### src/rtl/gray_cnt_pkg.sv
// Shared definitions for the Gray-counter arbiter slice.
//   op_e       : command encodings carried on OPA/OPB
//   state_e    : sequencer FSM states
//   gray4_next : successor of a 4-bit Gray code value (wraps 1000 -> 0000)
package gray_cnt_pkg;

  localparam int unsigned CNT_W = 4;

  // Value the counter jumps to on a preset strobe.
  localparam logic [CNT_W-1:0] GRAY_PRESET = 4'b1111;

  typedef enum logic [1:0] {
    OP_CLEAR  = 2'b00,
    OP_PRESET = 2'b01,
    OP_LOAD   = 2'b10,
    OP_STEP   = 2'b11
  } op_e;

  typedef enum logic [1:0] {
    S_IDLE  = 2'b00,
    S_GRANT = 2'b01,
    S_EXEC  = 2'b10,
    S_DONE  = 2'b11
  } state_e;

  function automatic logic [CNT_W-1:0] gray4_next(input logic [CNT_W-1:0] g);
    logic [CNT_W-1:0] n;
    case (g)
      4'b0000: n = 4'b0001;
      4'b0001: n = 4'b0011;
      4'b0011: n = 4'b0010;
      4'b0010: n = 4'b0110;
      4'b0110: n = 4'b0111;
      4'b0111: n = 4'b0101;
      4'b0101: n = 4'b0100;
      4'b0100: n = 4'b1100;
      4'b1100: n = 4'b1101;
      4'b1101: n = 4'b1111;
      4'b1111: n = 4'b1110;
      4'b1110: n = 4'b1010;
      4'b1010: n = 4'b1011;
      4'b1011: n = 4'b1001;
      4'b1001: n = 4'b1000;
      4'b1000: n = 4'b0000;
      default: n = 4'b0000;
    endcase
    return n;
  endfunction

endpackage

### src/rtl/gray4_cnt.sv
// 4-bit Gray-code up counter with synchronous preset, clear, parallel load
// and count enable.
//   clk   : rising-edge clock
//   rst_n : asynchronous active-low clear
//   ps_i  : preset to 1111        (highest priority)
//   cs_i  : clear to 0000
//   ld_i  : load d_i
//   en_i  : advance one Gray step (lowest priority)
//   d_i   : parallel load value
//   q_o   : current Gray count
module gray4_cnt
  import gray_cnt_pkg::*;
(
  input  logic             clk,
  input  logic             rst_n,
  input  logic             ps_i,
  input  logic             cs_i,
  input  logic             ld_i,
  input  logic             en_i,
  input  logic [CNT_W-1:0] d_i,
  output logic [CNT_W-1:0] q_o
);

  logic [CNT_W-1:0] q_q;
  logic [CNT_W-1:0] q_d;

  always_comb begin
    // NOTE: assign every always_comb output a default first so no path leaves it unassigned (latch).
    q_d = q_q;
    if (ps_i)      q_d = GRAY_PRESET;
    else if (cs_i) q_d = '0;
    else if (ld_i) q_d = d_i;
    else if (en_i) q_d = gray4_next(q_q);
  end

  always_ff @(posedge clk or negedge rst_n) begin
    // NOTE: sequential state uses non-blocking (<=) so all flops update together at the edge.
    if (!rst_n) q_q <= '0;
    else        q_q <= q_d;
  end

  assign q_o = q_q;

endmodule

### src/rtl/gray_cnt_arb.sv
// Two-requester round-robin arbiter and sequencer driving a shared Gray
// counter. Each handshake carries one command (CLEAR, PRESET, LOAD, STEP N).
//   CLK          : rising-edge clock
//   RN           : asynchronous active-low reset
//   REQA/REQB    : requests, held with command stable until granted
//   OPA/OPB      : command opcodes (see op_e)
//   ARGA/ARGB    : LOAD value, or STEP count minus one
//   HOLD         : freezes an executing STEP
//   GNTA/GNTB    : one-cycle grant pulse; command captured that cycle
//   DONE         : one-cycle completion pulse
//   DONE_ID      : requester that completed (0=A, 1=B)
//   BUSY         : sequencer not in IDLE
//   Q            : counter value
module gray_cnt_arb
  import gray_cnt_pkg::*;
(
  input  logic             CLK,
  input  logic             RN,
  input  logic             REQA,
  input  logic             REQB,
  input  logic [1:0]       OPA,
  input  logic [1:0]       OPB,
  input  logic [CNT_W-1:0] ARGA,
  input  logic [CNT_W-1:0] ARGB,
  input  logic             HOLD,
  output logic             GNTA,
  output logic             GNTB,
  output logic             DONE,
  output logic             DONE_ID,
  output logic             BUSY,
  output logic [CNT_W-1:0] Q
);

  state_e           state_q, state_d;
  logic             id_q, id_d;    // requester being served (0=A, 1=B)
  logic             ptr_q, ptr_d;  // side that wins a tie
  op_e              op_q, op_d;
  logic [CNT_W-1:0] arg_q, arg_d;
  logic [CNT_W-1:0] cnt_q, cnt_d;  // STEP cycles remaining after this one

  // Counter controls
  logic             ld, en, ps, cs;
  logic [CNT_W-1:0] d;

  always_comb begin
    state_d = state_q;
    id_d    = id_q;
    ptr_d   = ptr_q;
    op_d    = op_q;
    arg_d   = arg_q;
    cnt_d   = cnt_q;
    case (state_q)
      S_IDLE: begin
        if (REQA || REQB) begin
          id_d    = (REQA && REQB) ? ptr_q : REQB;
          state_d = S_GRANT;
        end
      end
      S_GRANT: begin
        op_d    = id_q ? op_e'(OPB) : op_e'(OPA);
        arg_d   = id_q ? ARGB : ARGA;
        cnt_d   = id_q ? ARGB : ARGA;
        // The side just served yields the next tie.
        ptr_d   = ~id_q;
        state_d = S_EXEC;
      end
      S_EXEC: begin
        if (op_q != OP_STEP) begin
          state_d = S_DONE;
        end else if (!HOLD) begin
          if (cnt_q == '0) state_d = S_DONE;
          else             cnt_d   = cnt_q - 4'd1;
        end
      end
      S_DONE: state_d = S_IDLE;
      default: state_d = S_IDLE;
    endcase
  end

  always_ff @(posedge CLK or negedge RN) begin
    if (!RN) begin
      state_q <= S_IDLE;
      id_q    <= 1'b0;
      ptr_q   <= 1'b0;
      op_q    <= OP_CLEAR;
      arg_q   <= '0;
      cnt_q   <= '0;
    end else begin
      state_q <= state_d;
      id_q    <= id_d;
      ptr_q   <= ptr_d;
      op_q    <= op_d;
      arg_q   <= arg_d;
      cnt_q   <= cnt_d;
    end
  end

  // Strobes come only from registered state/op, so they are one-hot or zero
  // and all low outside EXEC.
  logic exec;
  assign exec = (state_q == S_EXEC);
  assign cs   = exec && (op_q == OP_CLEAR);
  assign ps   = exec && (op_q == OP_PRESET);
  assign ld   = exec && (op_q == OP_LOAD);
  assign en   = exec && (op_q == OP_STEP) && !HOLD;
  assign d    = ld ? arg_q : '0;

  assign GNTA    = (state_q == S_GRANT) && !id_q;
  assign GNTB    = (state_q == S_GRANT) &&  id_q;
  assign DONE    = (state_q == S_DONE);
  assign DONE_ID = (state_q == S_DONE) &&  id_q;
  assign BUSY    = (state_q != S_IDLE);

  gray4_cnt u_cnt (
    .clk   (CLK),
    .rst_n (RN),
    .ps_i  (ps),
    .cs_i  (cs),
    .ld_i  (ld),
    .en_i  (en),
    .d_i   (d),
    .q_o   (Q)
  );

endmodule

### config.mk
export PLATFORM = asap7
export DESIGN_NAME = gray_cnt_arb
export DESIGN_NICKNAME = d
export VERILOG_FILES = /design/src/rtl/gray_cnt_pkg.sv /design/src/rtl/gray4_cnt.sv /design/src/rtl/gray_cnt_arb.sv
export SDC_FILE = /design/constraint.sdc
export NUM_CORES = 1
export LEC_CHECK = 0
export ABC_AREA = 1
export BUFFER_PORTS_ARGS = -buffer_cell BUFx2_ASAP7_75t_R
export CORE_MARGIN = 1.5
export CORE_UTILIZATION = 30
export CORNER = WC
export CTS_CLUSTER_DIAMETER = 20
export CTS_CLUSTER_SIZE = 14
export DETAILED_ROUTE_END_ITERATION = 16
export GPL_ROUTABILITY_DRIVEN = 0
export GPL_TIMING_DRIVEN = 0
export PLACE_DENSITY = 0.56
export SLEW_MARGIN = 20
export SYNTH_ARGS = -nofsm -noshare
export SYNTH_HDL_FRONTEND = slang
export SYNTH_SLANG_ARGS = --single-unit
### constraint.sdc
# times in ps, capacitances in fF
create_clock -name CLK -period 450 [get_ports CLK]
set_clock_uncertainty 5 [all_clocks]
set_input_delay 45 -clock CLK [delete_from_list [all_inputs] [get_ports CLK]]
set_output_delay 45 -clock CLK [all_outputs]
set_load 2 [all_outputs]
* After elaboration in Yosys (flattened, before gate mapping)
Memories as Yosys holds them, arrays and structs flattened.
Cells that the tools add are included.
** Operators by class
- Add/sub/neg operators :: 1
- Multiply operators :: 0
- Divide/modulo/power cells :: 0
- Order comparisons :: 0
- Equal/unequal tests :: 13
- Shift-type cells :: 0
- Mux-type cells :: 16
- Bitwise logic cells :: 1
- Reduce and logical (&&, ||, !) cells :: 21
** Operator list (number)
- 4-bit 2-to-1 mux :: 8
- 2-bit 2-to-1 mux :: 5
- 2-bit inequality test (second input constant) :: 5
- 1-bit logical AND :: 9
- 2-bit == test (second input constant) :: 4
- 2-bit case mux with 4 select lines :: 1
- 4-bit case mux with 2 select lines :: 1
- 2-bit by 1-bit == test with 1-bit output (second input constant) :: 2
- 2-bit logical NOT :: 2
- 4-bit logical NOT :: 1
- 4-bit AND reduction :: 1
- 2-bit nonzero test :: 2
- 4-bit nonzero test :: 1
- 4-bit by 1-bit subtractor with 4-bit output (second input constant) :: 1
- 3-bit by 1-bit inequality test with 1-bit output (second input constant) :: 1
- 3-bit by 2-bit inequality test with 1-bit output (second input constant) :: 1
- 3-bit AND reduction :: 1
- 1-bit logical NOT :: 2
- 2-bit AND reduction :: 1
- 1-bit logical OR :: 1
- 1-bit 2-to-1 mux :: 1
- 1-bit inverter :: 1
** Storage, ports and cells
- Flip-flop bits (word level) :: 18
- Bits in latches :: 0
- Memory bits (writable) :: 0
- Memory bits (read-only) :: 64
- Input port bits :: 17
- Logic and storage cells :: 60
- Memories :: 1
** Memories
- (name not given) :: words 16, width 4, read ports 1, clocked after Yosys merged registers in 0, write ports 0, line gray_cnt_pkg.sv:28 : case (g)

* Longest topological paths before layout
Gate-level depths: netlist (run 1).
- Depth in word-level cells :: 7
- Mapped depth :: 7
- Gate-level depth less buffers :: 6

* By module
From an unflattened synthesis (run 1), not the netlist that was laid out.
** Second synthesis, totals
- Cell total of the unflattened synthesis :: 158
- Area, all modules :: 20.208 µm²
** By module, submodules not included
- gray_cnt_arb :: times used 1, cells an instance 116, area an instance 15.047 µm², seq. area each 5.307 µm²
- gray4_cnt :: times used 1, cells an instance 42, area an instance 5.161 µm², seq. area each 1.516 µm²

* Least setup slack after synthesis (run 1)
OpenSTA, ideal clock, no wires.
- Path kind :: reg-to-reg
- Start :: register state_q[0]
- End :: register cnt_q[1]
- Library setup time :: 39.7 ps
- Arrival time :: 325.0 ps
- Required time :: 405.3 ps
- Slack :: 80.4 ps
- Stages on the path, launching flop included :: 7
- Clock period less this slack :: 369.6 ps
- Cells stage by stage :: DFFASRHQNx1 > INVx4 > NOR2x2 > NAND2x1 > OAI21x1 > OAI21x1 > OAI21x1
** On the way
- Longest elaborated chain between the ends :: 3
** Ends and longest elaborated chain
- start: declaration :: line gray_cnt_arb.sv:34 : state_e state_q, state_d;
- start signal: assignment :: line gray_cnt_arb.sv:89 : state_q <= state_d;
- 2-bit == test / 2-bit by 1-bit == test with 1-bit output (equally long branches) :: line gray_cnt_arb.sv:52 : case (state_q)
- 2-bit inequality test (no line) / 2-bit nonzero test (equally long branches)
- 4-bit AND reduction (no line)
- end signal: assignment :: line gray_cnt_arb.sv:94 : cnt_q <= cnt_d;
- end: declaration :: line gray_cnt_arb.sv:39 : logic [CNT_W-1:0] cnt_q, cnt_d;
Several ways; a longest one is shown, not always the timed one.
A chain may end at the register's enable or synchronous reset.

* Worst setup path in the final report (run 1)
- Start :: register id_q
- End :: output port GNTB
** On the way
- Longest elaborated chain between the ends :: 1
** Ends and longest elaborated chain
- start: declaration :: line gray_cnt_arb.sv:35 : logic id_q, id_d;
- start signal: assignment :: line gray_cnt_arb.sv:90 : id_q <= id_d;
- 1-bit logical AND :: line gray_cnt_arb.sv:109 : assign GNTB = (state_q == S_GRANT) && id_q;
- end: declaration :: line gray_cnt_arb.sv:27 : output logic GNTB,
Every way passes these cells.

==> flow_summary.toml, run 1 <==
[clock_tree]
root_buffer = "BUFx2"
cts_buffers = 3
clock_latency_ps = 68
clock_sinks = 18
cts_tree = "done"
cts.clk_slew.worst_paths_ps = 51
cts_max_level = 1
cts.path.max_buffers = 2

[logic_synthesis]
syn_avg_cell_area_um2 = 0.133
ys_ff_latch = 18
synth_area_leaders = "DFFASRHQNx1 37%, AOI21x1 8.8%, OAI21x1 8.2%"
synthArstFlopShare_pct = 100
synth.largest_area_cell = "DFFASRHQNx1"
syn_area_um2 = 18.5
ys_warn_count = 1
synth-main-ff-cell = "DFFASRHQNx1"
synth_most_common_cell = "DFFASRHQNx1"
synthCells = 139
netlist-cell-type-count = 24
seq_area_frac_synth_pct = 36.9
synthTopCellsByCount = "18 x DFFASRHQNx1, 16 x NOR2x1, 15 x NAND2x1"
synth_top_area_share_pct = 36.9

[job]
max-cap-violations = 0

[floorplan]
start_util_pct = 31.3
coreArea_um2 = 59.2
rows = 28
fp.dieH_um = 10.9
die_area_um2 = 118
chipWidth_um = 10.9
io_pins = 26

[grt]
grt_pass1_wl_um = 590
grt_overflow = 0
grt_max_degree = 19
grt_pass1_vias = 1238
grt_usage_pct = 3.78

[routing]
ant_nets = 0
routed_wl_um = 352
drtIter0Drc = 23
drc = 0
wire_per_inst_um = 1.43
dr.pass1.iters = 2
vias = 1286
via_per_inst = 5.23

[timing]
period_minus_slack_ps = 423
drv_slew = 0
timing.final.hold_violations = 0
maxSlewHeadroom_pct = 54.9
fin_crit_sh_pct = 94.1
setup_viol = 0
rsz0062_at_grt = "false"
tightestPinTransition_ps = 144
fin_tns_setup_ps = 0
max_freq_mhz = 2360

[setup_path]
slowest_delay_ps = 134
crit_type = "flop to primary output"
start_kind = "flop"
crit_top_cell = "BUFx2"
cp_max_fo = 7
crit_chain = "INVx2 -> AND3x1 -> BUFx2 -> BUFx2"
required_ps = 400
cp_slowest_cell = "DFFASRHQNx1"
worstPathArrival_ps = 373
crit_path_end_kind = "primary output"

[pwr]
p_per_area_mw_per_mm2 = 12300
leakagePower_nw = 212
fin_total_pwr_w = 0.000288
ir_drop_mv = 2.02

[finish]
drive_gt1_share_pct = 32.6
num-nets-final = 208
fillers = 332
multiInputGateArea_um2 = 10.1
finalNonFillerCells = 246
regArea_um2 = 6.82
syn_to_final_growth_pct = 26.9
antennaDiodeCount = 0

[worst_hold_path]
hold_class = "primary input to asynchronous set/reset pin"

[place]
dpl.hpwl_um = 284
port_buffers = 25
placed_cells = 237

[run_status]
outcome = "finished clean"
## registers in the layout, summed over array words and instances, names as in the netlist
name and cells:
state_q 2, arg_q 4, id_q 1, cnt_q 4, ptr_q 1, u_cnt.q_o 4
op_q 2
## layer usage
| metal | wire length [um] | up-vias | global-route usage, % |
|---|---|---|---|
| M1 | - | 532 | - |
| M2 | 152 | 695 | 8.73 |
| M3 | 157 | 52 | 6.83 |
| M4 | 35 | 7 | 2.23 |
| M5 | 6 | 0 | 0.687 |
| M6 | 0 | 0 | 0 |
| M7 | 0 | - | 0 |
## worst paths after layout
path                       slack [ps]      endpoint  startpoint  cells after the start
min in group CLK                    7          id_q        REQA                      3
hold / removal                      4  u_cnt.q_o[2]          RN                      2
max in group asynchronous         402      arg_q[2]          RN                      2
hold reg to reg                    84         ptr_q       ptr_q                      1
setup reg to reg                   43      cnt_q[2]  state_q[0]                      6
setup / recovery                   27          GNTB        id_q                      4
## cell usage in the layout (no fill, tap or decap), drive strengths merged
cell type,n
OR3,4
AO22,1
NAND2,15
INV,16
NOR2,18
BUF,39
AOI21,14
OA211,1
AO21,10
OAI21,13
DFFASRHQN,18
AND3,3
NAND3,3
XOR2,3
TIEHI,18
AND2,12
OA21,1
AOI22,1
## cell type report
cell class	instances	area share (%)
timing repair buffer	30	9.32
tap	56	6.96
tie	18	3.35
buffer	5	2.48
clock buffer	4	1.68
sequential	18	29.1
inverter	16	3.91
multi-input combinational	99	43.2
## critical path, delay by kind of cell, from the launching register on
family,cells,cell delay (ps)
flops,1,134
simple gates,1,46
buf+inv,3,123
## kinds of logic after synthesis
kind of cell	share of synthesized area [%]
AO/OA/AOI/OAI	24.4
XOR/XNOR	2.60
buffers and inverters	8.04
flip-flops	36.9
other	0.236
AND/OR/NAND/NOR	27.8
## stage by stage
step	util [%]	hold WS [ps]	setup slack, ps	cell area (um^2)
after floorplan	-	11.8	80.4	19.2
after global placement	38.3	67.9	46.3	22.7
after detailed placement	38.3	67.6	46.4	22.7
after CTS	39.5	1.93	20.5	23.4
after global routing	39.7	4.39	3.52	23.5
final	39.7	3.73	26.6	23.5
## repair_timing
| item | 4_1_cts | 5_1_grt |
|---|---|---|
| hold endpoints to repair | 21 | 1 |
| setup buffers | 0 | 0 |
| hold buffers | 4 | 1 |
| gates resized for setup | 1 | 0 |
| endpoints found under the setup margin | 1 | 0 |
## power breakdown
| part | internal [W] | leakage [nW] | switching [W] | total (W) |
|---|---|---|---|---|
| combinational | 0.0000804 | 162 | 0.0000990 | 0.000180 |
| clock | 0.0000112 | 6.13 | 0.0000118 | 0.0000230 |
| sequential | 0.0000638 | 43.9 | 0.0000216 | 0.0000854 |
Note: power is estimated with default switching activity, not from simulation.
==> run 2: changes to the inputs <==
Settings changed: ABC_AREA 1 to default, SKIP_LAST_GASP from default to 1.
==> run 2 against run 1 <==
  * Critical path depth up 2
  * Count of clock-buffer cells in the layout shrank 1
  * Via count up 3.3%
  * Combinational power shrank 7%
  * Design area fell by 7.3%
  * Die area decreased by 4.6%
  * Power decreased by 6.3%
  * Sequential share of layout area is 2.3 points higher
  * Critical path type is now flop to flop
  * Non-clock buffer count shrank 2
  * Largest power group unchanged
  * Utilization fell by 0.16 points
==> flow_summary.toml, run 2 <==
[place]
port_buffers = 25
pre_cts_ws_ps = 35.1
placed_cells = 228
dpl.hpwl_um = 279
place_area_um2 = 21.5

[pwr]
p_clk_share_pct = 6.0
combPwrFrac_pct = 62.2
p_per_area_mw_per_mm2 = 12400
p_int_w = 0.000159
ir_drop_mv = 1.82
switching_power_w = 0.000111
power_frac_seq_pct = 31.7
leakagePower_nw = 192
p_sw_share_pct = 41.1

[logic_synthesis]
seq_area_frac_synth_pct = 39.4
ys_ff_latch = 18
syn_avg_cell_area_um2 = 0.131
synthTopCellsByCount = "19 x INVx1, 18 x DFFASRHQNx1, 13 x AND2x2, 13 x AO21x1, 11 x NAND2x1"
ys_warn_count = 1
syn_area_um2 = 17.3
synthArstFlopShare_pct = 100
synth_top_area_share_pct = 39.4
synth_most_common_cell = "INVx1"
synthCells = 132
synth_area_leaders = "DFFASRHQNx1 39%, AND2x2 6.6%, AO21x1 6.6%"
synth-main-ff-cell = "DFFASRHQNx1"
synth.largest_area_cell = "DFFASRHQNx1"
netlist-cell-type-count = 30

[setup_path]
crit_path_end_kind = "flop"
required_ps = 488
crit_type = "flop to flop"
cp_slowest_cell = "DFFASRHQNx1"
worstPathArrival_ps = 458
slowest_delay_ps = 99
cp_max_fo = 9
start_kind = "flop"
critPathTopFamily = "simple AND/OR/NAND/NOR gates"
crit_chain = "BUFx6f -> OR2x2 -> OR5x1 -> NAND2x1 -> OA211x2 -> BUFx6f"
crit_top_cell = "BUFx6f"
worst-path-buf-inv = 2

[routing]
routed_wl_um = 350
wire_per_inst_um = 1.51
vias = 1328
drtIter0Drc = 19
dr_wl_m4_um = 39
ant_nets = 0
m3_length_um = 150
via_per_inst = 5.72
wl_m2_um = 156
dr.pass1.iters = 3
drc = 0

[finish]
syn_to_final_growth_pct = 25.6
antennaDiodeCount = 0
layout_common_cells = "31 x BUFx2, 19 x INVx1, 18 x DFFASRHQNx1, 18 x TIEHIx1"
final_common_cell = "BUFx2"
num-nets-final = 197
fillers = 286
finalNonFillerCells = 232
drive_gt1_share_pct = 36.5
final_area_um2 = 21.8

[clock_tree]
cts.path.max_buffers = 2
root_buffer = "BUFx2"
cts_tree = "done"
cts_buffers = 3
clock_sinks = 18
cts_max_level = 1
cts.clk_slew.worst_paths_ps = 49
cts_setup_buffers = 0
clock_latency_ps = 67

[job]
max-cap-violations = 0

[grt]
grt_max_degree = 19
grt_overflow = 0
grt_pass1_wl_um = 564
grt_usage_pct = 3.85
grt_pass1_vias = 1243

[worst_hold_path]
hold_class = "primary input to asynchronous set/reset pin"

[timing]
maxSlewHeadroom_pct = 60.1
drv_slew = 0
timing.final.hold_violations = 0
fin_crit_sh_pct = 93.3
fin_tns_setup_ps = 0
max_freq_mhz = 2380
tightestPinTransition_ps = 128
whs_ps = 2.56
fin_ws_ps = 30.0
rsz0062_at_grt = "false"
period_minus_slack_ps = 420
setup_viol = 0

[floorplan]
chipWidth_um = 10.6
fp.dieH_um = 10.6
io_pins = 26
die_area_um2 = 112
rows = 27
coreArea_um2 = 55.1
start_util_pct = 31.5

[run_status]
outcome = "finished clean"
run 2: power by group through the flow:
stage | Sequential, W | Clock, W | Combinational [W]
2_1_floorplan | 0.0000842 | 0 | 0.000143
3_3_place_gp | 0.0000866 | 0 | 0.000167
3_5_place_dp | 0.0000868 | 0 | 0.000168
4_1_cts | 0.0000857 | 0.0000164 | 0.000169
5_1_grt | 0.0000870 | 0.0000175 | 0.000176
6_report | 0.0000856 | 0.0000163 | 0.000168
run 2: final timing paths:
path / from / cells past startpoint / slack (ps) / to
setup reg to reg: op_q[1] / 6 / 30 / cnt_q[0]
setup / recovery: op_q[1] / 6 / 30 / cnt_q[0]
hold / removal: RN / 2 / 3 / cnt_q[1]
min in group CLK: REQA / 3 / 5 / id_q
hold reg to reg: arg_q[1] / 1 / 77 / arg_q[1]
max in group asynchronous: RN / 2 / 397 / op_q[0]
run 2: kinds of logic (layout without fill, tap and decap cells):
family          count (synthesis)  after routing  share of synthesized area (%)
other cells                     1             18                          0.252
flops                          18             18                           39.4
simple gates                   48             48                           25.4
xor+xnor                        2              2                           1.85
buf+inv                        26             55                           9.17
compound gates                 37             37                           24.0
run 2: what timing repair did:
action | in CTS | in global routing
gates resized for setup | 0 | 0
hold buffers | 1 | 0
hold endpoints to repair | 18 | 0
run 2: worst register-to-register path: cells and delay by family (launching register included):
family / cells / stage delay, ps
AO/OA/AOI/OAI: 1 / 54
buffers and inverters: 2 / 64
flip-flops: 1 / 99
AND/OR/NAND/NOR: 3 / 177
run 2: metal layers:
layer | part of all wire [%] | GRT usage [%]
M7 | 0 | 0
M6 | 0 | 0
M5 | 1.1 | 0.969
M4 | 11 | 2.20
M3 | 43 | 7.06
M2 | 45 | 8.66
run 2: layout make-up:
type / count / area (um^2) / share of cell area (%)
Multi-Input combinational cell: 87 / 8.88 / 40.8
Sequential cell: 18 / 6.82 / 31.3
Timing Repair Buffer: 26 / 1.90 / 8.71
Tap cell: 54 / 1.57 / 7.23
Inverter: 19 / 0.831 / 3.82
Tie cell: 18 / 0.787 / 3.62
Buffer: 7 / 0.758 / 3.48
Clock buffer: 3 / 0.219 / 1.00
run 2: per-stage QoR:
stage	utilization [%]	power (W)
after global routing	39.5	0.000281
after global placement	39.0	0.000254
after floorplan	-	0.000227
after CTS	39.5	0.000271
final	39.5	0.000270
after detailed placement	39.0	0.000255
